File: src/rtl/uart_rx.sv
// ---------------------------------------------------------------------------
// uart_rx : 8N1 (by default) UART receiver driven by a 16x oversampling tick.
//
// Ports
//   clk_50MHz  in   system clock
//   reset      in   synchronous, active-high reset
//   rx         in   asynchronous serial line, idles high
//   s_tick     in   one-cycle oversampling enable, 16 per bit period
//   rd         in   one-cycle read strobe, acknowledges the held byte
//   dout       out  received byte (held until the next frame completes)
//   rx_valid   out  dout holds an unread byte
//   frame_err  out  last completed frame saw rx=0 at the stop-bit sample
//   overrun    out  a byte completed while the previous one was unread
//   busy       out  receiver is inside a frame (not IDLE)
// ---------------------------------------------------------------------------
module uart_rx #(
    parameter int DBIT    = 8,
    parameter int SB_TICK = 16
) (
    input  logic            clk_50MHz,
    input  logic            reset,
    input  logic            rx,
    input  logic            s_tick,
    input  logic            rd,
    output logic [DBIT-1:0] dout,
    output logic            rx_valid,
    output logic            frame_err,
    output logic            overrun,
    output logic            busy
);

    // The tick counter is shared by all states, so it must be wide enough
    // for the longer of a 16-tick bit and the stop period.
    localparam int SW = ($clog2(SB_TICK) > 4) ? $clog2(SB_TICK) : 4;
    localparam int NW = ($clog2(DBIT) > 0) ? $clog2(DBIT) : 1;

    localparam logic [SW-1:0] S_MID  = SW'(7);
    localparam logic [SW-1:0] S_LAST = SW'(15);
    localparam logic [SW-1:0] S_STOP = SW'(SB_TICK - 1);
    localparam logic [NW-1:0] N_LAST = NW'(DBIT - 1);

    typedef enum logic [1:0] {
        IDLE,
        START,
        DATA,
        STOP
    } state_t;

    state_t          state, state_next;
    logic [SW-1:0]   s, s_next;
    logic [NW-1:0]   n, n_next;
    logic [DBIT-1:0] b, b_next;
    logic            rx_meta, rx_s;
    logic            complete;
    logic [DBIT-1:0] dout_next;
    logic            rx_valid_next, frame_err_next, overrun_next;

    // Two-flop synchronizer; resets to the idle (high) line level so that
    // reset itself never looks like a start bit.
    always_ff @(posedge clk_50MHz) begin
        if (reset) begin
            rx_meta <= 1'b1;
            rx_s    <= 1'b1;
        end else begin
            rx_meta <= rx;
            rx_s    <= rx_meta;
        end
    end

    // State and holding-register flops. busy is registered from the next
    // state so it tracks the state register exactly.
    always_ff @(posedge clk_50MHz) begin
        if (reset) begin
            state     <= IDLE;
            s         <= '0;
            n         <= '0;
            b         <= '0;
            busy      <= 1'b0;
            dout      <= '0;
            rx_valid  <= 1'b0;
            frame_err <= 1'b0;
            overrun   <= 1'b0;
        end else begin
            state     <= state_next;
            s         <= s_next;
            n         <= n_next;
            b         <= b_next;
            busy      <= (state_next != IDLE);
            dout      <= dout_next;
            rx_valid  <= rx_valid_next;
            frame_err <= frame_err_next;
            overrun   <= overrun_next;
        end
    end

    // Next-state logic. Start detection in IDLE needs no tick; everything
    // else only moves on s_tick. The start bit is re-checked at its middle
    // (s==7) and each data bit is sampled 16 ticks later, i.e. mid-bit.
    always_comb begin
        state_next = state;
        s_next     = s;
        n_next     = n;
        b_next     = b;
        case (state)
            IDLE: begin
                if (!rx_s) begin
                    state_next = START;
                    s_next     = '0;
                end
            end
            START: begin
                if (s_tick) begin
                    if (s == S_MID) begin
                        if (!rx_s) begin
                            state_next = DATA;
                            s_next     = '0;
                            n_next     = '0;
                        end else begin
                            state_next = IDLE;
                        end
                    end else begin
                        s_next = s + SW'(1);
                    end
                end
            end
            DATA: begin
                if (s_tick) begin
                    if (s == S_LAST) begin
                        b_next = {rx_s, b[DBIT-1:1]};
                        s_next = '0;
                        if (n == N_LAST) begin
                            state_next = STOP;
                        end else begin
                            n_next = n + NW'(1);
                        end
                    end else begin
                        s_next = s + SW'(1);
                    end
                end
            end
            STOP: begin
                if (s_tick) begin
                    if (s == S_STOP) begin
                        state_next = IDLE;
                    end else begin
                        s_next = s + SW'(1);
                    end
                end
            end
            default: state_next = IDLE;
        endcase
    end

    // Holding register and flags. A read on the completion cycle consumes
    // the old byte, so the new byte replaces it without flagging overrun.
    always_comb begin
        complete       = (state == STOP) && s_tick && (s == S_STOP);
        dout_next      = dout;
        rx_valid_next  = rx_valid;
        frame_err_next = frame_err;
        overrun_next   = overrun;
        if (complete) begin
            dout_next      = b;
            frame_err_next = ~rx_s;
            rx_valid_next  = 1'b1;
            if (rx_valid && !rd) begin
                overrun_next = 1'b1;
            end
        end else if (rd && rx_valid) begin
            rx_valid_next = 1'b0;
            overrun_next  = 1'b0;
        end
    end

endmodule

File: config.mk
export PLATFORM = asap7
export DESIGN_NAME = uart_rx
export DESIGN_NICKNAME = d
export VERILOG_FILES = /design/src/rtl/uart_rx.sv
export SDC_FILE = /design/constraint.sdc
export NUM_CORES = 1
export LEC_CHECK = 0
export BUFFER_PORTS_ARGS = -buffer_cell BUFx2_ASAP7_75t_R
export CORE_ASPECT_RATIO = 1.4
export CORE_MARGIN = 1.5
export CORE_UTILIZATION = 46
export CORNER = BC
export DETAILED_ROUTE_END_ITERATION = 8
export PLACE_DENSITY = 0.69
export SLEW_MARGIN = 20
export SYNTH_ARGS = -nofsm -noshare
export SYNTH_HDL_FRONTEND = slang
export SYNTH_SLANG_ARGS = --single-unit
File: constraint.sdc
# times in ps, capacitances in fF
create_clock -name clk_50MHz -period 330 [get_ports clk_50MHz]
set_input_delay 49.5 -clock clk_50MHz [delete_from_list [all_inputs] [get_ports clk_50MHz]]
set_output_delay 49.5 -clock clk_50MHz [all_outputs]
set_load 1 [all_outputs]
File: asap7_excerpts/config.mk
# Excerpt of asap7/config.mk
# The design's config.mk overrides what is set with ?=.
export DONT_USE_CELLS          = *x1p*_ASAP7* *xp*_ASAP7*
export DONT_USE_CELLS          += SDF* ICG*
export IO_PLACER_H             ?= M4
export IO_PLACER_V             ?= M5
export PLACE_DENSITY ?= 0.60
export MIN_ROUTING_LAYER       ?= M2
export MIN_CLK_ROUTING_LAYER   ?= M4
export MAX_ROUTING_LAYER       ?= M7
File: asap7_excerpts/tech.lef
# Excerpt of asap7/lef/asap7_tech_1x_201209.lef
LAYER M1
  TYPE ROUTING ;
  DIRECTION VERTICAL ;
  PITCH 0.036 ;
  WIDTH 0.018 ;
END M1
LAYER M2
  TYPE ROUTING ;
  DIRECTION HORIZONTAL ;
  WIDTH 0.018 ;
  PITCH 0.045 0.036 ;
END M2
LAYER M3
  TYPE ROUTING ;
  DIRECTION VERTICAL ;
  PITCH 0.036 ;
  WIDTH 0.018 ;
END M3
LAYER M4
  TYPE ROUTING ;
  DIRECTION HORIZONTAL ;
  PITCH 0.048 ;
  WIDTH 0.024 ;
END M4
LAYER M5
  TYPE ROUTING ;
  DIRECTION VERTICAL ;
  PITCH 0.048 ;
  WIDTH 0.024 ;
END M5
LAYER M6
  TYPE ROUTING ;
  DIRECTION HORIZONTAL ;
  PITCH 0.064 ;
  WIDTH 0.032 ;
END M6
LAYER M7
  TYPE ROUTING ;
  DIRECTION VERTICAL ;
  PITCH 0.064 ;
  WIDTH 0.032 ;
  TYPE ROUTING ;
  DIRECTION VERTICAL ;
END M7
# Excerpt of asap7/lef/asap7sc7p5t_28_R_1x_220121a.lef
SITE asap7sc7p5t
  CLASS CORE ;
  SIZE 0.054 BY 0.270 ;
END asap7sc7p5t
File: asap7_excerpts/setRC.tcl
# Excerpt of asap7/setRC.tcl
# Resistance in kohm and capacitance in fF, per um of wire. Final timing uses extracted values instead.
set_layer_rc -layer M2 -resistance 4.62311E-02 -capacitance 1.84542E-01
set_layer_rc -layer M3 -resistance 3.63251E-02 -capacitance 1.53955E-01
set_layer_rc -layer M4 -resistance 2.03083E-02 -capacitance 1.89434E-01
set_layer_rc -layer M5 -resistance 1.93005E-02 -capacitance 1.71593E-01
set_layer_rc -layer M6 -resistance 1.18619E-02 -capacitance 1.76146E-01
set_layer_rc -layer M7 -resistance 1.25311E-02 -capacitance 1.47030E-01
set_wire_rc -signal -resistance 3.23151E-02 -capacitance 1.73323E-01
set_wire_rc -clock -resistance 5.13971E-02 -capacitance 1.44549E-01
File: asap7_excerpts/cells.lib
/* An excerpt, not the whole library; the values are those that the flow read. It holds, for a
   selection of cell families, the type with the most instances after synthesis of run 1. Some cells
   of the worst setup path after layout of run 1 are included. Some of that path's arcs have their
   delay table, in full. Further tables are examples, with their first few index points only. All
   files have the units and conditions of the first. Other cells, attributes and tables are omitted.
   */
/* asap7/lib/NLDM/asap7sc7p5t_INVBUF_RVT_FF_nldm_220122.lib.gz */
library (asap7sc7p5t_INVBUF_RVT_FF_nldm_211120) {
  delay_model : table_lookup;
  capacitive_load_unit (1,ff);
  leakage_power_unit : "1pW";
  time_unit : "1ps";
  voltage_unit : "1V";
  nom_temperature : 0;
  nom_voltage : 0.77;
  operating_conditions (PVT_0P77V_0C) {
    process : 1;
    temperature : 0;
    voltage : 0.77;
  }
  cell (INVx1_ASAP7_75t_R) {
    area : 0.04374;
    leakage_power () {
      value : 32.6162;
    }
    pin (Y) {
      direction : output;
      function : "!A";
    }
    pin (A) {
      direction : input;
      capacitance : 0.683716;
    }
  }
}
/* asap7/lib/NLDM/asap7sc7p5t_OA_RVT_FF_nldm_211120.lib.gz */
library (asap7sc7p5t_OA_RVT_FF_nldm_211120) {
  cell (OA211x2_ASAP7_75t_R) {
    area : 0.11664;
    leakage_power () {
      value : 109.87;
    }
    pin (Y) {
      direction : output;
      function : "(A1 * B * C) + (A2 * B * C)";
    }
    pin (A1) {
      direction : input;
      capacitance : 0.541166;
    }
    pin (A2) {
      direction : input;
      capacitance : 0.570419;
    }
    pin (B) {
      direction : input;
      capacitance : 0.437017;
    }
    pin (C) {
      direction : input;
      capacitance : 0.447261;
    }
  }
}
/* asap7/lib/NLDM/asap7sc7p5t_SIMPLE_RVT_FF_nldm_211120.lib.gz */
library (asap7sc7p5t_SIMPLE_RVT_FF_nldm_250407) {
  lu_table_template (delay_template_7x7) {
    variable_1 : input_net_transition;
    variable_2 : total_output_net_capacitance;
  }
  cell (NAND2x1_ASAP7_75t_R) {
    area : 0.08748;
    cell_leakage_power : 73.0228;
    leakage_power () {
      value : 73.0228;
    }
    pin (Y) {
      direction : output;
      function : "(!A) + (!B)";
    }
    pin (A) {
      direction : input;
      capacitance : 1.07898;
    }
    pin (B) {
      direction : input;
      capacitance : 1.08055;
    }
  }
  cell (NOR2x2_ASAP7_75t_R) {
    area : 0.1458;
    pin (Y) {
      direction : output;
      function : "(!A * !B)";
      timing () {
        related_pin : "B";
        timing_sense : negative_unate;
        timing_type : combinational;
        cell_rise (delay_template_7x7) {
          index_1 ("5, 10, 20, 40, 80, 160, 320");
          index_2 ("1.44, 2.88, 5.76, 11.52, 23.04, 46.08, 92.16");
          values ( \
            "6.09016, 8.06951, 11.8775, 19.3542, 34.1921, 63.8194, 123.039", \
            "7.48035, 9.57951, 13.4041, 20.9057, 35.7729, 65.4195, 124.63", \
            "9.25752, 12.0381, 16.54, 24.08, 38.9748, 68.6449, 127.871", \
            "11.6423, 15.2468, 21.14, 30.3126, 45.4381, 75.0007, 134.34", \
            "14.76, 19.5049, 27.2185, 39.2934, 57.8292, 88.1072, 147.358", \
            "18.9692, 25.131, 35.1373, 51.0353, 75.4672, 112.901, 173.518", \
            "24.5708, 32.5985, 45.5831, 66.4232, 98.5469, 147.987, 223.113" \
          );
        }
      }
    }
    pin (A) {
      direction : input;
      capacitance : 2.10831;
    }
    pin (B) {
      direction : input;
      capacitance : 2.22658;
    }
  }
  cell (OR3x2_ASAP7_75t_R) {
    area : 0.10206;
    pin (Y) {
      direction : output;
      function : "(A) + (B) + (C)";
      timing () {
        related_pin : "B";
        timing_sense : positive_unate;
        timing_type : combinational;
        cell_fall (delay_template_7x7) {
          index_1 ("5, 10, 20, 40, 80, 160, 320");
          index_2 ("1.44, 2.88, 5.76, 11.52, 23.04, 46.08, 92.16");
          values ( \
            "23.9023, 26.8267, 31.5432, 39.4717, 53.6361, 80.7003, 134.334", \
            "24.965, 27.8852, 32.607, 40.5387, 54.7085, 81.7863, 135.418", \
            "27.2098, 30.1221, 34.8466, 42.7785, 56.9524, 84.0419, 137.67", \
            "31.377, 34.3458, 39.1263, 47.0778, 61.2802, 88.3873, 141.991", \
            "37.87, 40.9262, 45.8467, 53.9963, 68.4202, 95.6369, 149.232", \
            "48.1023, 51.3454, 56.4928, 64.7899, 79.3269, 106.657, 160.408", \
            "64.4479, 68.0027, 73.5497, 82.2485, 97.0238, 124.364, 178.1" \
          );
        }
      }
    }
    pin (A) {
      direction : input;
      capacitance : 0.654571;
    }
    pin (B) {
      direction : input;
      capacitance : 0.613134;
    }
    pin (C) {
      direction : input;
      capacitance : 0.643408;
    }
  }
}
/* asap7/lib/NLDM/asap7sc7p5t_SEQ_RVT_FF_nldm_220123.lib */
library (asap7sc7p5t_SEQ_RVT_FF_nldm_220123) {
  lu_table_template (delay_template_7x7) {
    variable_1 : input_net_transition;
    variable_2 : total_output_net_capacitance;
  }
  power_lut_template (passive_power_template_7x1) {
    variable_1 : input_transition_time;
  }
  cell (DFFHQNx1_ASAP7_75t_R) {
    area : 0.2916;
    leakage_power () {
      value : 150.698;
    }
    pin (QN) {
      direction : output;
      function : "IQN";
      timing () {
        related_pin : "CLK";
        timing_sense : non_unate;
        timing_type : rising_edge;
        cell_fall (delay_template_7x7) {
          index_1 ("5, 10, 20, 40, 80, 160, 320");
          index_2 ("0.72, 1.44, 2.88, 5.76, 11.52, 23.04, 46.08");
          values ( \
            "32.221, 35.789, 41.5655, 50.4255, 65.2031, 92.4605, 145.878", \
            "33.746, 37.3171, 43.095, 51.954, 66.7169, 93.9906, 147.409", \
            "36.461, 40.0331, 45.8049, 54.6668, 69.46, 96.7046, 150.123", \
            "40.3932, 43.9543, 49.7248, 58.5865, 73.3693, 100.627, 154.045", \
            "45.564, 49.1282, 54.8955, 63.7651, 78.5317, 105.809, 159.231", \
            "52.3004, 55.8437, 61.6145, 70.4879, 85.2735, 112.537, 165.966", \
            "60.604, 64.1543, 69.9242, 78.7897, 93.5819, 120.861, 174.31" \
          );
        }
      }
    }
    pin (CLK) {
      direction : input;
      capacitance : 0.52201;
      internal_power () {
        when : "(!D * !QN)";
        fall_power (passive_power_template_7x1) {
          index_1 ("5, 10, 20");
          values ( \
            "0.729938, 0.724046, 0.718802" \
          );
        }
      }
    }
    pin (D) {
      direction : input;
      capacitance : 0.62135;
    }
    ff (IQN,IQNN) {
      clocked_on : "CLK";
      next_state : "!D";
    }
  }
}
# Yosys cells after proc, flatten, opt, wreduce, memory -nomap -nowiden
# Cells that the tools add are included.
# W data, S select, Z words.
dict set report word_totals {
  out_inout_bits 12
  register_bits 31
  inputBits 5
}
dict set report classes {
  add_sub_neg 2
  reduce_logical 13
  eq_ne 15
  mux 29
  bitwise_logic 1
}
# operator n
set op_table {}
lappend op_table {{$mux W4} 7}
lappend op_table {{$mux W2} 9}
lappend op_table {{$mux W3} 6}
lappend op_table {{$ne A2 B2 Y1 const B} 8}
lappend op_table {{$pmux W4 S4} 1}
lappend op_table {{$pmux W2 S4} 1}
lappend op_table {{$reduce_and A7 Y1} 1}
lappend op_table {{$pmux W3 S2} 1}
lappend op_table {{$reduce_bool A2 Y1} 3}
lappend op_table {{$add A4 B1 Y4 const B} 1}
lappend op_table {{$eq A2 B2 Y1 const B} 2}
lappend op_table {{$eq A4 B3 Y1 const B} 1}
lappend op_table {{$eq A4 B4 Y1 const B} 1}
lappend op_table {{$logic_and A1 B1 Y1} 4}
lappend op_table {{$mux W1} 4}
lappend op_table {{$reduce_and A4 Y1} 1}
lappend op_table {{$add A3 B1 Y3 const B} 1}
lappend op_table {{$eq A3 B3 Y1 const B} 1}
lappend op_table {{$reduce_and A3 Y1} 1}
lappend op_table {{$eq A2 B1 Y1 const B} 1}
lappend op_table {{$logic_not A2 Y1} 1}
lappend op_table {{$ne A2 B1 Y1 const B} 1}
lappend op_table {{$reduce_and A2 Y1} 1}
lappend op_table {{$logic_not A1 Y1} 1}
lappend op_table {{$not A1 Y1} 1}

# Longest topological paths before layout
# Gate-level depths: netlist of run 1.
dict set report logic_depth {
  word_depth 6
  mapped_depth 7
}

# Worst setup path before layout of run 1
# No wires, ideal clock.
dict set report synth_path {
  path_kind {reg2reg}
  from {reg s[1]}
  to {reg overrun}
  setup_time_ps 15.3
  arrival_ps 175.6
  synth_period_minus_slack_ps 190.9
  path_slack_ps 139.1
  stages_incl_launch_ff 7
  cell_sequence {DFFHQNx1 > OR4x1 > OR3x2 > BUFx6f > AO21x1 > OA21x2 > NOR2x2}
}
dict set report synth_between {
  elab_chain_cells 4
  word_cells_on_any_way 6
  cone_classes {eq/ne (2); mux (1); reduce/logical (3)}
}
# item line
set synth_lines {}
lappend synth_lines {{start, declared} 50} ;# logic [SW-1:0] s, s_next;
lappend synth_lines {{start signal, assigned} 85} ;# s <= s_next;
lappend synth_lines {{$eq A4 B4 Y1 *} 157} ;# complete = (state == STOP) && s_tick && (s == S_STOP);
lappend synth_lines {{$logic_and A1 B1 Y1 *} 157}
lappend synth_lines {{$ne A2 B1 Y1 (no source line) / $reduce_bool A2 Y1 (equally long branches)} n/a}
lappend synth_lines {{$reduce_and A2 Y1 (no source line)} n/a}
lappend synth_lines {{end signal, assigned} 92} ;# overrun <= overrun_next;
lappend synth_lines {{end, declared} 28} ;# output logic overrun,
# Every way passes the cells marked *; elsewhere a longest branch is shown, timed or not.
# A chain may end at the register's enable or synchronous reset.

# Worst setup path after layout of run 1
dict set report layout_path {
  from {reg s[0]}
  to {reg overrun}
}
# Same word-level chain as after synthesis.

# Cells and area after synthesis of run 1, for the excerpt's cell types
# cell_type n total_area_um2
set synth_cell_usage {}
lappend synth_cell_usage {DFFHQNx1 31 9.040}
lappend synth_cell_usage {INVx1 28 1.225}
lappend synth_cell_usage {OA211x2 19 2.216}
lappend synth_cell_usage {NAND2x1 15 1.312}
lappend synth_cell_usage {NOR2x2 1 0.146}
lappend synth_cell_usage {OR3x2 1 0.102}
lappend synth_cell_usage {{types not in the excerpt (20)} 72 7.159}
lappend synth_cell_usage {{all cells} 167 21.199}

# Cell delays on the worst setup path of the routed design of run 1
# Loads are pin plus wire capacitance. Wire resistance can move a delay away from a plain table lookup.
dict set report layout_path_start {
  path_kind {reg2reg}
  launch_clock_arrival_ps 36.8
}
# cell_type pins edges input_wire_delay_ps input_slew_ps load_cap_fF arc_delay_ps t_out_ps
set layout_arcs {}
lappend layout_arcs {DFFHQNx1 {CLK -> QN} {rise -> fall} 0.0 22.2 8.46 61.8 98.6}
lappend layout_arcs {OR4x1 {A -> Y} {fall -> fall} 0.4 53.2 3.96 43.3 142.3}
lappend layout_arcs {OR3x2 {B -> Y} {fall -> fall} 0.4 27.8 18.85 51.2 193.9}
lappend layout_arcs {OA21x2 {A2 -> Y} {fall -> fall} 4.4 59.3 0.86 28.2 226.5}
lappend layout_arcs {OA21x2 {A2 -> Y} {fall -> fall} 0.1 8.3 2.28 19.2 245.7}
lappend layout_arcs {NOR2x2 {B -> Y} {fall -> rise} 0.2 10.4 0.68 6.4 252.3}
dict set report layout_capture {
  arrival_ps 252.4
  required_ps 361.9
  path_slack_ps 109.5
}

==> impl_results.md, run 1 <==
* Core Area at 44.8 µm²
* Post_cts resized at 0
* H-tree levels at 2
* Routed WL per cell at 1.44 µm
* Final GP Congestion at 0.484
* Largest net degree at the start of global routing at 25
* Final Hold Fails at 0
* Cell count after synthesis at 167
* Clock skew at 2.58 ps
* Layout overhead on the synthesized area at 12.7%
* Share of the clock period used by the worst path after layout at 66.8%
* Number of rows in the core area at 29
* Worst min-delay path class: in -> reg
* Total number of yosys warnings at 1
* Via-per-instance ratio at 5.86
* Fmax achieved at 4.54 GHz
* Via count at 1400
* Insertion delay to the later sink of the worst-skew pair at 37 ps
* Least-Margin Pin Slew at 104 ps
* Clock-pin slew on the worst setup and hold paths at 22 ps
* Number of distinct library cell variants in the gate-level netlist after synthesis at 26
* Max-cap violations at 0
* Kind of critical path: reg -> reg
* Worst slew margin relative to its limit at 67.6%
* 1st-pass router iterations at 3
* Netlist Area Pre-Place at 21.2 µm²
* Clock tree from TritonCTS: built
* Die width at 8.74 µm
* Count of pins over their slew limit at 0
* IO Port Bufs at 16
* Clock root buffer master: BUFx2_ASAP7_75t_R
* Mapped Avg Cell Area at 0.127 µm²
* Aggregate global-route resource usage at 4.57%
* Residual overflow from global routing at 0
* Number of global-route vias before repair at 1380
* Vertical die dimension at 11.0 µm
* Highest ir drop seen on vdd at 5870 µV
* Final critical delay including setup and external delays at 221 ps
* Outcome: completed
* Endpoint required time on the critical path at 362 ps
* Synthesized netlist net count at 172
* Worst setup SP type: register
* Seq cells post-synth at 31
* # clock sinks at 31
* Ant diodes at 0
* Static Leakage at 14.9 nW
* Maximum cell stage delay along the critical path at 62 ps
* TritonCTS buffer count at 5
* DRC errors left at 0
* Cells along the critical path: OR4x1 -> OR3x2 -> OA21x2 -> OA21x2 -> NOR2x2
* Starting utilization of the core area at 47.3%
* Share of post-route cells with drive strength above 1 at 34.3%
* Pwr Total at 0.000253 W
* Post-route core utilization at 53.3%
* Min setup slack post-route at 109 ps
* Net total in the final layout at 185
* Aggregate negative setup slack at 0 ps
* Antenna-violating nets left at 0
* First-pass GRT wire length at 574 µm
* Most numerous cell on the critical path: OA21x2_ASAP7_75t_R
* Overall routed net length at 343 µm
* Io pins at 17
* Slowest stage cell, crit path: DFFHQNx1_ASAP7_75t_R
* Total of hold buffers inserted after clock tree synthesis at 0
* Number of setup buffers added after CTS at 0
* Critical path capture point type: register
* Setup WS pre-CTS at 108 ps
* CP Data Arrival Time at 252 ps
* HPWL after detailed placement at 250 µm
* Number of buffers between clock root and the deepest sink at 2
* Final count of negative-setup-slack endpoints at 0
* RSZ-0062 raised after global routing: false
* Initial detailed-routing violation count at 46
* Fill cell total of the finished layout at 218
* Placed Cells incl. Taps at 231
* Pwr per Cell Area at 10600 mW/mm²
* Number of standard cells in the layout, taps in and fillers out at 239
* Die footprint at 96.4 µm²
* Largest fanout on the critical path at 21
* Proportion of synthesized chip area in sequential cells at 42.6%
==> flip-flops by register name, summed over array words and instances (netlist names) <==
| register | count |
|---|---|
| b | 8 |
| dout | 8 |
| s | 4 |
| n | 3 |
| state | 2 |
| busy | 1 |
| frame_err | 1 |
| overrun | 1 |
| rx_meta | 1 |
| rx_s | 1 |
| rx_valid | 1 |
==> power breakdown <==
part | total, W | switching (W) | internal, W
clock network | 0.000100 | 0.0000508 | 0.0000496
registers | 0.000143 | 0.00000166 | 0.000142
logic | 0.00000976 | 0.00000624 | 0.00000352
==> cells by family (layout without fill, tap and decap cells) <==
kind of cell | count (synthesis) | after routing | share of synthesized area [%]
compound gates | 49 | 49 | 24.8
buf+inv | 39 | 53 | 10.6
simple gates | 48 | 48 | 22.0
flops | 31 | 31 | 42.6
==> worst max-delay path: cells and delay by family, from the launching register on <==
kind / cells / cell delay (ps)
simple gates: 3 / 101
flops: 1 / 62
compound gates: 2 / 47
==> cell type report <==
| type | instances | area, µm² | area share [%] |
|---|---|---|---|
| Clock buffer | 7 | 0.714 | 2.99 |
| Clock inverter | 1 | 0.0729 | 0.305 |
| Inverter | 29 | 1.28 | 5.37 |
| Multi-Input combinational cell | 97 | 9.91 | 41.5 |
| Sequential cell | 31 | 9.04 | 37.9 |
| Tap cell | 58 | 1.69 | 7.08 |
| Timing Repair Buffer | 16 | 1.17 | 4.88 |
==> path summary, 6_finish.rpt <==
path | from | endpoint | slack (ps) | depth (start not counted)
setup / recovery | s[0] | overrun | 109 | 5
setup reg to reg | s[0] | overrun | 109 | 5
hold / removal | rx | rx_meta | 24 | 2
hold reg to reg | rx_meta | rx_s | 31 | 1
==> metrics by stage <==
stage	area, µm²	hold slack, ps
6_report	23.9	24.4
4_1_cts	23.9	23.1
2_1_floorplan	21.2	30.4
5_1_grt	23.9	21.2
3_3_place_gp	23.1	30.6
3_5_place_dp	23.1	30.9
==> synth_stat cells <==
cell / n / area, µm²
INVx1_ASAP7_75t_R: 28 / 1.22
OA211x2_ASAP7_75t_R: 19 / 2.22
DFFHQNx1_ASAP7_75t_R: 31 / 9.04
INVx2_ASAP7_75t_R: 1 / 0.0583
AND5x1_ASAP7_75t_R: 1 / 0.117
NOR3x2_ASAP7_75t_R: 1 / 0.292
OA21x2_ASAP7_75t_R: 8 / 0.816
NOR2x1_ASAP7_75t_R: 8 / 0.700
AND2x2_ASAP7_75t_R: 2 / 0.175
AOI211x1_ASAP7_75t_R: 1 / 0.175
NOR2x2_ASAP7_75t_R: 1 / 0.146
OR2x2_ASAP7_75t_R: 5 / 0.437
BUFx3_ASAP7_75t_R: 1 / 0.0875
AOI21x1_ASAP7_75t_R: 2 / 0.233
AO32x1_ASAP7_75t_R: 2 / 0.233
BUFx6f_ASAP7_75t_R: 3 / 0.437
OR4x1_ASAP7_75t_R: 3 / 0.306
AND3x1_ASAP7_75t_R: 2 / 0.175
AO21x1_ASAP7_75t_R: 14 / 1.22
OR3x2_ASAP7_75t_R: 1 / 0.102
OAI21x1_ASAP7_75t_R: 3 / 0.350
BUFx2_ASAP7_75t_R: 6 / 0.437
OR3x1_ASAP7_75t_R: 3 / 0.262
NAND2x1_ASAP7_75t_R: 15 / 1.31
OR5x1_ASAP7_75t_R: 2 / 0.233
AND4x1_ASAP7_75t_R: 4 / 0.408
==> layer usage <==
layer,vias to the layer above,global-route usage [%],wire (µm)
M2,743,8.10,124
M3,53,10.4,187
M7,-,0,0
M5,0,1.71,9
M4,15,1.85,22
M6,0,0,0
M1,589,-,-
==> layout by cell type (no fill, tap or decap), drive strengths merged <==
cell type / instances
AND3: 2
AOI211: 1
DFFHQN: 31
AO21: 14
AND2: 2
OA21: 8
OR5: 2
OR3: 4
INV: 30
AND4: 4
NOR2: 9
BUF: 23
OR2: 5
OA211: 19
NOR3: 1
AOI21: 2
NAND2: 15
OAI21: 3
AND5: 1
OR4: 3
AO32: 2
Note: power is estimated with default switching activity, not from simulation.
==> run 2, diff against run 1 <==
--- a/config.mk
+++ b/config.mk
@@ -5,13 +5,14 @@
 export SDC_FILE = /design/constraint.sdc
 export NUM_CORES = 1
 export LEC_CHECK = 0
+export ABC_AREA = 1
 export BUFFER_PORTS_ARGS = -buffer_cell BUFx2_ASAP7_75t_R
 export CORE_ASPECT_RATIO = 1.4
 export CORE_MARGIN = 1.5
 export CORE_UTILIZATION = 46
 export CORNER = BC
 export DETAILED_ROUTE_END_ITERATION = 8
-export PLACE_DENSITY = 0.69
+export PLACE_DENSITY = 0.68
 export SLEW_MARGIN = 20
 export SYNTH_ARGS = -nofsm -noshare
 export SYNTH_HDL_FRONTEND = slang
==> constraint.sdc (replaced) <==
# times in ps, capacitances in fF
create_clock -name clk_50MHz -period 210 [get_ports clk_50MHz]
set_input_delay 31.5 -clock clk_50MHz [delete_from_list [all_inputs] [get_ports clk_50MHz]]
set_output_delay 31.5 -clock clk_50MHz [all_outputs]
set_load 1 [all_outputs]
==> impl_results.md, run 2 <==
* 1st-pass router iterations at 2 (was 3)
* Critical path capture point type: register (unchanged)
* Post_cts resized at 0 (unchanged)
* Core Area at 51.5 µm² (was 44.8 µm²)
* Synthesized netlist net count at 201 (was 172)
* Design area at 27.6 µm² (was 23.9 µm²)
* Fill cell total of the finished layout at 289 (was 218)
* HPWL after detailed placement at 285 µm (was 250 µm)
* H-tree levels at 2 (unchanged)
* Worst setup SP type: register (unchanged)
* Initial detailed-routing violation count at 37 (was 46)
* Largest fanout on the critical path at 20 (was 21)
* Area share of the largest cell type after synthesis at 36.9% (was 42.6%)
* Dominant register cell in the synthesized netlist: DFFHQNx1_ASAP7_75t_R (unchanged)
* Clock network power share at 37.3% (was 39.6%)
* Via count at 1481 (was 1400)
* Share of post-route cells with drive strength above 1 at 26.6% (was 34.3%)
* Routed WL per cell at 1.32 µm (was 1.44 µm)
* Least-Margin Pin Slew at 59.2 ps (was 104 ps)
* Most used standard cell by instance count after synthesis: INVx1_ASAP7_75t_R (was DFFHQNx1_ASAP7_75t_R)
* Clock skew at 2.72 ps (was 2.58 ps)
* Netlist Area Pre-Place at 24.5 µm² (was 21.2 µm²)
* Worst slew margin relative to its limit at 81.5% (was 67.6%)
* Fmax achieved at 5.20 GHz (was 4.54 GHz)
* Number of distinct library cell variants in the gate-level netlist after synthesis at 26 (unchanged)
* Highest ir drop seen on vdd at 3980 µV (was 5870 µV)
* Via-per-instance ratio at 5.37 (was 5.86)
* Net total in the final layout at 219 (was 185)
* First-pass GRT wire length at 643 µm (was 574 µm)
* Flop pwr share at 55.6% (was 56.6%)
* DRC errors left at 0 (unchanged)
* Total of hold buffers inserted after clock tree synthesis at 0 (unchanged)
* Static Leakage at 16.4 nW (was 14.9 nW)
* Placed Instance Area at 26.9 µm² (was 23.1 µm²)
* Outcome: completed (unchanged)
* Final critical delay including setup and external delays at 192 ps (was 221 ps)
* Overall routed net length at 364 µm (was 343 µm)
* Aggregate negative setup slack at 0 ps (unchanged)
* Area leader, netlist: DFFHQNx1_ASAP7_75t_R (unchanged)
* Share of the clock period used by the worst path after layout at 91.6% (was 66.8%)
* Kind of critical path: reg -> reg (unchanged)
* Residual overflow from global routing at 0 (unchanged)
* Pwr per Cell Area at 14700 mW/mm² (was 10600 mW/mm²)
* Clock tree from TritonCTS: built (unchanged)
* IO Port Bufs at 16 (unchanged)
* Die footprint at 107 µm² (was 96.4 µm²)
* Relative contribution of combinational cells to total power at 7.1% (was 3.9%)
* Endpoint required time on the critical path at 239 ps (was 362 ps)
* Io pins at 17 (unchanged)
* Largest net degree at the start of global routing at 21 (was 25)
* Ant diodes at 0 (unchanged)
* Post-route core utilization at 53.6% (was 53.3%)
* Mapped Avg Cell Area at 0.125 µm² (was 0.127 µm²)
* Max-cap violations at 0 (unchanged)
* Pwr Total at 0.000405 W (was 0.000253 W)
* Starting utilization of the core area at 47.6% (was 47.3%)
* Sw Share at 24.2% (was 23.1%)
* CP Data Arrival Time at 222 ps (was 252 ps)
* Antenna-violating nets left at 0 (unchanged)
* Seq cells post-synth at 31 (unchanged)
* Insertion delay to the later sink of the worst-skew pair at 36 ps (was 37 ps)
* Most common cell after layout, fill and taps aside: INVx1_ASAP7_75t_R (was DFFHQNx1_ASAP7_75t_R)
* Final Hold Fails at 0 (unchanged)
* Worst slack on hold paths at 7.33 ps (was 24.4 ps)
* Internal Dissipation at 0.000307 W (was 0.000195 W)
* Proportion of synthesized chip area in sequential cells at 36.9% (was 42.6%)
* Async set-reset flop share out of synthesis at 0% (unchanged)
* Aggregate global-route resource usage at 4.60% (was 4.57%)
* Number of setup buffers added after CTS at 0 (unchanged)
* Vertical die dimension at 11.6 µm (was 11.0 µm)
* Cell count after synthesis at 196 (was 167)
* Worst min-delay path class: in -> reg (unchanged)
* Total number of yosys warnings at 1 (unchanged)
* Area contributors post-synth: DFFHQNx1_ASAP7_75t_R (37%), AOI21x1_ASAP7_75t_R (13%), OAI21x1_ASAP7_75t_R (8.1%) (was DFFHQNx1_ASAP7_75t_R (43%), OA211x2_ASAP7_75t_R (10%), NAND2x1_ASAP7_75t_R (6.2%))
* Clock-pin slew on the worst setup and hold paths at 22 ps (about the same)
* Number of buffers between clock root and the deepest sink at 2 (unchanged)
* Largest registers: b: 8 flops, dout: 8 flops, s: 4 flops (unchanged)
* Final GP Congestion at 0.515 (was 0.484)
* Top cells by instance count after synthesis: INVx1_ASAP7_75t_R (39), DFFHQNx1_ASAP7_75t_R (31), AOI21x1_ASAP7_75t_R (27) (was DFFHQNx1_ASAP7_75t_R (31), INVx1_ASAP7_75t_R (28), OA211x2_ASAP7_75t_R (19))
* RSZ-0062 raised after global routing: false (unchanged)
* Count of pins over their slew limit at 0 (unchanged)
* Clock root buffer master: BUFx2_ASAP7_75t_R (unchanged)
* Die width at 9.17 µm (was 8.74 µm)
* Switching Power at 0.0000979 W (was 0.0000587 W)
* Layout overhead on the synthesized area at 12.5% (was 12.7%)
* Number of rows in the core area at 31 (was 29)
* # clock sinks at 31 (unchanged)
* Final count of negative-setup-slack endpoints at 0 (unchanged)
* Number of global-route vias before repair at 1471 (was 1380)
* TritonCTS buffer count at 5 (unchanged)
* Commonest non-fill, non-tap cells in the layout: INVx1_ASAP7_75t_R (39), DFFHQNx1_ASAP7_75t_R (31), AOI21x1_ASAP7_75t_R (27) (was DFFHQNx1_ASAP7_75t_R (31), INVx1_ASAP7_75t_R (28), BUFx2_ASAP7_75t_R (21))
==> run 2: cell types whose count changed after synthesis, sizes merged, moves of 10 or more <==
| cell | delta |
|---|---|
| OAI21 | +14 |
| OA211 | -19 |
| AOI21 | +25 |
| AO21 | -12 |
| INV | +14 |
| OA21 | +10 |
==> run 2: worst paths after layout <==
kind	start	to	slack, ps	depth (start not counted)
max	s[1]	frame_err	18	6
min	rx	rx_meta	7	2
max reg2reg	s[1]	frame_err	18	6
min reg2reg	rx_meta	rx_s	31	1
==> run 2: logic make-up (layout without fill, tap and decap cells) <==
| group | after synthesis | count (layout) | synth area share, % |
|---|---|---|---|
| simple gates | 47 | 47 | 19.7 |
| buf+inv | 50 | 68 | 11.4 |
| flops | 31 | 31 | 36.9 |
| xor+xnor | 1 | 1 | 0.654 |
| compound gates | 67 | 67 | 31.4 |
==> run 2: critical path, cell delays in order, from the launching register on <==
cell                  delay [ps]
DFFHQNx1_ASAP7_75t_R          53
NOR2x2_ASAP7_75t_R            22
NAND2x2_ASAP7_75t_R           22
NOR2x2_ASAP7_75t_R            15
NAND2x1_ASAP7_75t_R           11
BUFx3_ASAP7_75t_R             30
OA21x2_ASAP7_75t_R            23
==> run 2: power groups by stage <==
stage / Sequential (W) / Clock [W] / Combinational [W]
3_3_place_gp: 0.000234 / 0 / 0.0000288
6_report: 0.000225 / 0.000151 / 0.0000286
4_1_cts: 0.000225 / 0.000154 / 0.0000290
5_1_grt: 0.000225 / 0.000160 / 0.0000302
3_5_place_dp: 0.000234 / 0 / 0.0000289
2_1_floorplan: 0.000234 / 0 / 0.0000252
==> run 2: per-layer routing <==
| layer | global-route usage [%] | wire length, µm |
|---|---|---|
| M2 | 9.07 | 143 |
| M3 | 9.51 | 184 |
| M4 | 1.98 | 23 |
| M5 | 1.76 | 12 |
| M6 | 0 | 0 |
| M7 | 0 | 0 |
==> run 2: cell type report <==
| cell class | count | area (µm²) | area share (%) |
|---|---|---|---|
| clock buffer | 7 | 0.714 | 2.59 |
| multi-input combinational | 115 | 12.7 | 46.0 |
| tap | 62 | 1.81 | 6.55 |
| timing repair buffer | 18 | 1.40 | 5.07 |
| inverter | 43 | 1.95 | 7.08 |
| sequential | 31 | 9.04 | 32.8 |
==> run 2: metrics by stage <==
stage	setup slack, ps	instances
after floorplan	37.1	196
after global placement	21.5	269
after detailed placement	18.9	269
after CTS	20.9	276
after global routing	11.8	276
final	17.7	276
==> run 3, diff against run 2 <==
--- a/config.mk
+++ b/config.mk
@@ -12,7 +12,7 @@
 export CORE_UTILIZATION = 46
 export CORNER = BC
 export DETAILED_ROUTE_END_ITERATION = 8
-export PLACE_DENSITY = 0.68
+export PLACE_DENSITY = 0.71
 export SLEW_MARGIN = 20
 export SYNTH_ARGS = -nofsm -noshare
 export SYNTH_HDL_FRONTEND = slang
==> constraint.sdc (replaced) <==
# times in ps, capacitances in fF
create_clock -name clk_50MHz -period 160 [get_ports clk_50MHz]
set_input_delay 24 -clock clk_50MHz [delete_from_list [all_inputs] [get_ports clk_50MHz]]
set_output_delay 24 -clock clk_50MHz [all_outputs]
set_load 1 [all_outputs]
==> impl_results.md, run 3 (synthesis gave the netlist of run 2 again) <==
* Placed Instance Area at 28.8 µm² (was 26.9 µm²)
* Routed WL per cell at 1.25 µm (was 1.32 µm)
* Core Area at 51.5 µm² (unchanged)
* Worst slew margin relative to its limit at 82.8% (was 81.5%)
* Layout overhead on the synthesized area at 24.7% (was 12.5%)
* Design area at 30.6 µm² (was 27.6 µm²)
* Number of buffers between clock root and the deepest sink at 2 (unchanged)
* Vertical die dimension at 11.6 µm (unchanged)
* Slowest stage cell, crit path: DFFHQNx2_ASAP7_75t_R (was DFFHQNx1_ASAP7_75t_R)
* DRC errors left at 0 (unchanged)
* Overall routed net length at 379 µm (was 364 µm)
* Final count of negative-setup-slack endpoints at 1 (was 0)
* HPWL after detailed placement at 304 µm (was 285 µm)
* Aggregate global-route resource usage at 4.65% (was 4.60%)
* Clock root buffer master: BUFx2_ASAP7_75t_R (unchanged)
* Fmax achieved at 6.25 GHz (was 5.20 GHz)
* Final GP Congestion at 0.511 (was 0.515)
* Worst min-delay path class: in -> reg (unchanged)
* CP Data Arrival Time at 191 ps (was 222 ps)
* Setup WS pre-CTS at -0.892 ps (was 18.9 ps)
* Net total in the final layout at 244 (was 219)
* Insertion delay to the later sink of the worst-skew pair at 37 ps (was 36 ps)
* Ant diodes at 0 (unchanged)
* Clock tree from TritonCTS: built (unchanged)
* Via count at 1575 (was 1481)
* Commonest non-fill, non-tap cells in the layout: INVx1_ASAP7_75t_R (37), DFFHQNx1_ASAP7_75t_R (29), AOI21x1_ASAP7_75t_R (27) (was INVx1_ASAP7_75t_R (39), DFFHQNx1_ASAP7_75t_R (31), AOI21x1_ASAP7_75t_R (27))
* 1st-pass router iterations at 2 (unchanged)
* Post-route core utilization at 59.4% (was 53.6%)
* Final critical delay including setup and external delays at 160 ps (was 192 ps)
* Highest ir drop seen on vdd at 4050 µV (was 3980 µV)
* Worst setup SP type: register (unchanged)
* Number of global-route vias before repair at 1539 (was 1471)
* Family of cells with the greatest summed delay on the critical path: flip-flops (was simple AND/OR/NAND/NOR gates)
* Count of buffering cells on the critical path with inverters included at 2 (was 1)
* Share of post-route cells with drive strength above 1 at 37.5% (was 26.6%)
* Violations in the final reports: negative setup slack
* Share of the clock period used by the worst path after layout at 100% (was 91.6%)
* Antenna-violating nets left at 0 (unchanged)
* # clock sinks at 31 (unchanged)
* Outcome: complete, but fails checks (was completed)
* Endpoint required time on the critical path at 191 ps (was 239 ps)
* Critical path capture point type: register (unchanged)
* Max-cap violations at 0 (unchanged)
* First-pass GRT wire length at 654 µm (was 643 µm)
* Final Hold Fails at 0 (unchanged)
* Initial detailed-routing violation count at 4 (was 37)
* Clock-pin slew on the worst setup and hold paths at 23 ps (was 22 ps)
* Number of rows in the core area at 31 (unchanged)
* Min setup slack post-route at -0.0768 ps (was 17.7 ps)
* Largest fanout on the critical path at 16 (was 20)
* Count of pins over their slew limit at 0 (unchanged)
* Residual overflow from global routing at 0 (unchanged)
* RSZ-0062 raised after global routing: true (was false)
* Starting utilization of the core area at 47.6% (unchanged)
* Die footprint at 107 µm² (unchanged)
* TritonCTS buffer count at 5 (unchanged)
* Io pins at 17 (unchanged)
* Via-per-instance ratio at 5.22 (was 5.37)
* Static Leakage at 20.9 nW (was 16.4 nW)
* Largest net degree at the start of global routing at 17 (was 21)
* Pwr per Cell Area at 20000 mW/mm² (was 14700 mW/mm²)
* Die width at 9.17 µm (unchanged)
* Cells along the critical path: INVx2 -> NOR2x2 -> BUFx3 -> NAND2x2 -> OA21x2 (was NOR2x2 -> NAND2x2 -> NOR2x2 -> NAND2x1 -> BUFx3 -> OA21x2)
* IO Port Bufs at 16 (unchanged)
* Kind of critical path: reg -> reg (unchanged)
* Placed Cells incl. Taps at 289 (was 269)
* Maximum cell stage delay along the critical path at 57 ps (was 53 ps)
* Clock skew at 2.59 ps (was 2.72 ps)
* Most common cell after layout, fill and taps aside: INVx1_ASAP7_75t_R (unchanged)
* Number of standard cells in the layout, taps in and fillers out at 302 (was 276)
* H-tree levels at 2 (unchanged)
* Least-Margin Pin Slew at 55.1 ps (was 59.2 ps)
* Largest registers: b: 8 flops, dout: 8 flops, s: 4 flops (unchanged)
## run 3: metrics by stage
| stage | TNS, ps | power [W] | hold slack [ps] |
|---|---|---|---|
| finish | -0.0768 | 0.000613 | 5.22 |
| global route | -63.1 | 0.000625 | 4.11 |
| CTS | 0 | 0.000613 | 4.69 |
| detailed placement | -3.15 | 0.000350 | 30.8 |
| global placement | -4.28 | 0.000350 | 31.0 |
| floorplan | -139 | 0.000341 | 29.2 |
## run 3: repair_timing
action | 4_1_cts | 5_1_grt
resized for setup | 0 | 5
hold endpoints to repair | 1 | 0
setup buffers | 2 | 2
endpoints found under the setup margin | 2 | 13
hold buffers | 1 | 0
pin swaps | 2 | 8
## run 3: routing by layer
| metal | wire length, µm | up-vias | global-route usage, % |
|---|---|---|---|
| M7 | 0 | - | 0 |
| M6 | 0 | 0 | 0 |
| M5 | 15 | 0 | 1.92 |
| M4 | 18 | 18 | 1.64 |
| M3 | 200 | 30 | 9.97 |
| M2 | 144 | 827 | 8.96 |
| M1 | - | 700 | - |
## run 3: where the power goes
group	switching (W)	total (W)	internal, W
Clock	0.000105	0.000273	0.000168
Sequential	0.00000295	0.000296	0.000293
Combinational	0.0000282	0.0000438	0.0000156
Total	0.000136	0.000613	0.000476
## run 3: path summary, 6_finish.rpt
check	endpoint	slack, ps	depth (start not counted)	startpoint
setup / recovery	b[0]	-0.08	5	state[0]
hold / removal	rx_valid	5	3	rd
setup reg to reg	b[0]	-0.08	5	state[0]
hold reg to reg	rx_s	29	1	rx_meta
## run 3: cell type report
| type | instances | area [µm²] |
|---|---|---|
| fillers | 284 | 20.9 |
| multi-input cells | 115 | 12.9 |
| flip-flops and latches | 31 | 9.07 |
| repair buffers | 43 | 3.81 |
| inverters | 43 | 1.98 |
| well taps | 62 | 1.81 |
| clock buffers | 8 | 1.06 |
## run 3: worst min-delay path, delay by kind of cell
family	cells	cell delay, ps
and+or+nand+nor	1	14
buffers and inverters	1	10
AOI/OAI and AO/OA	1	7
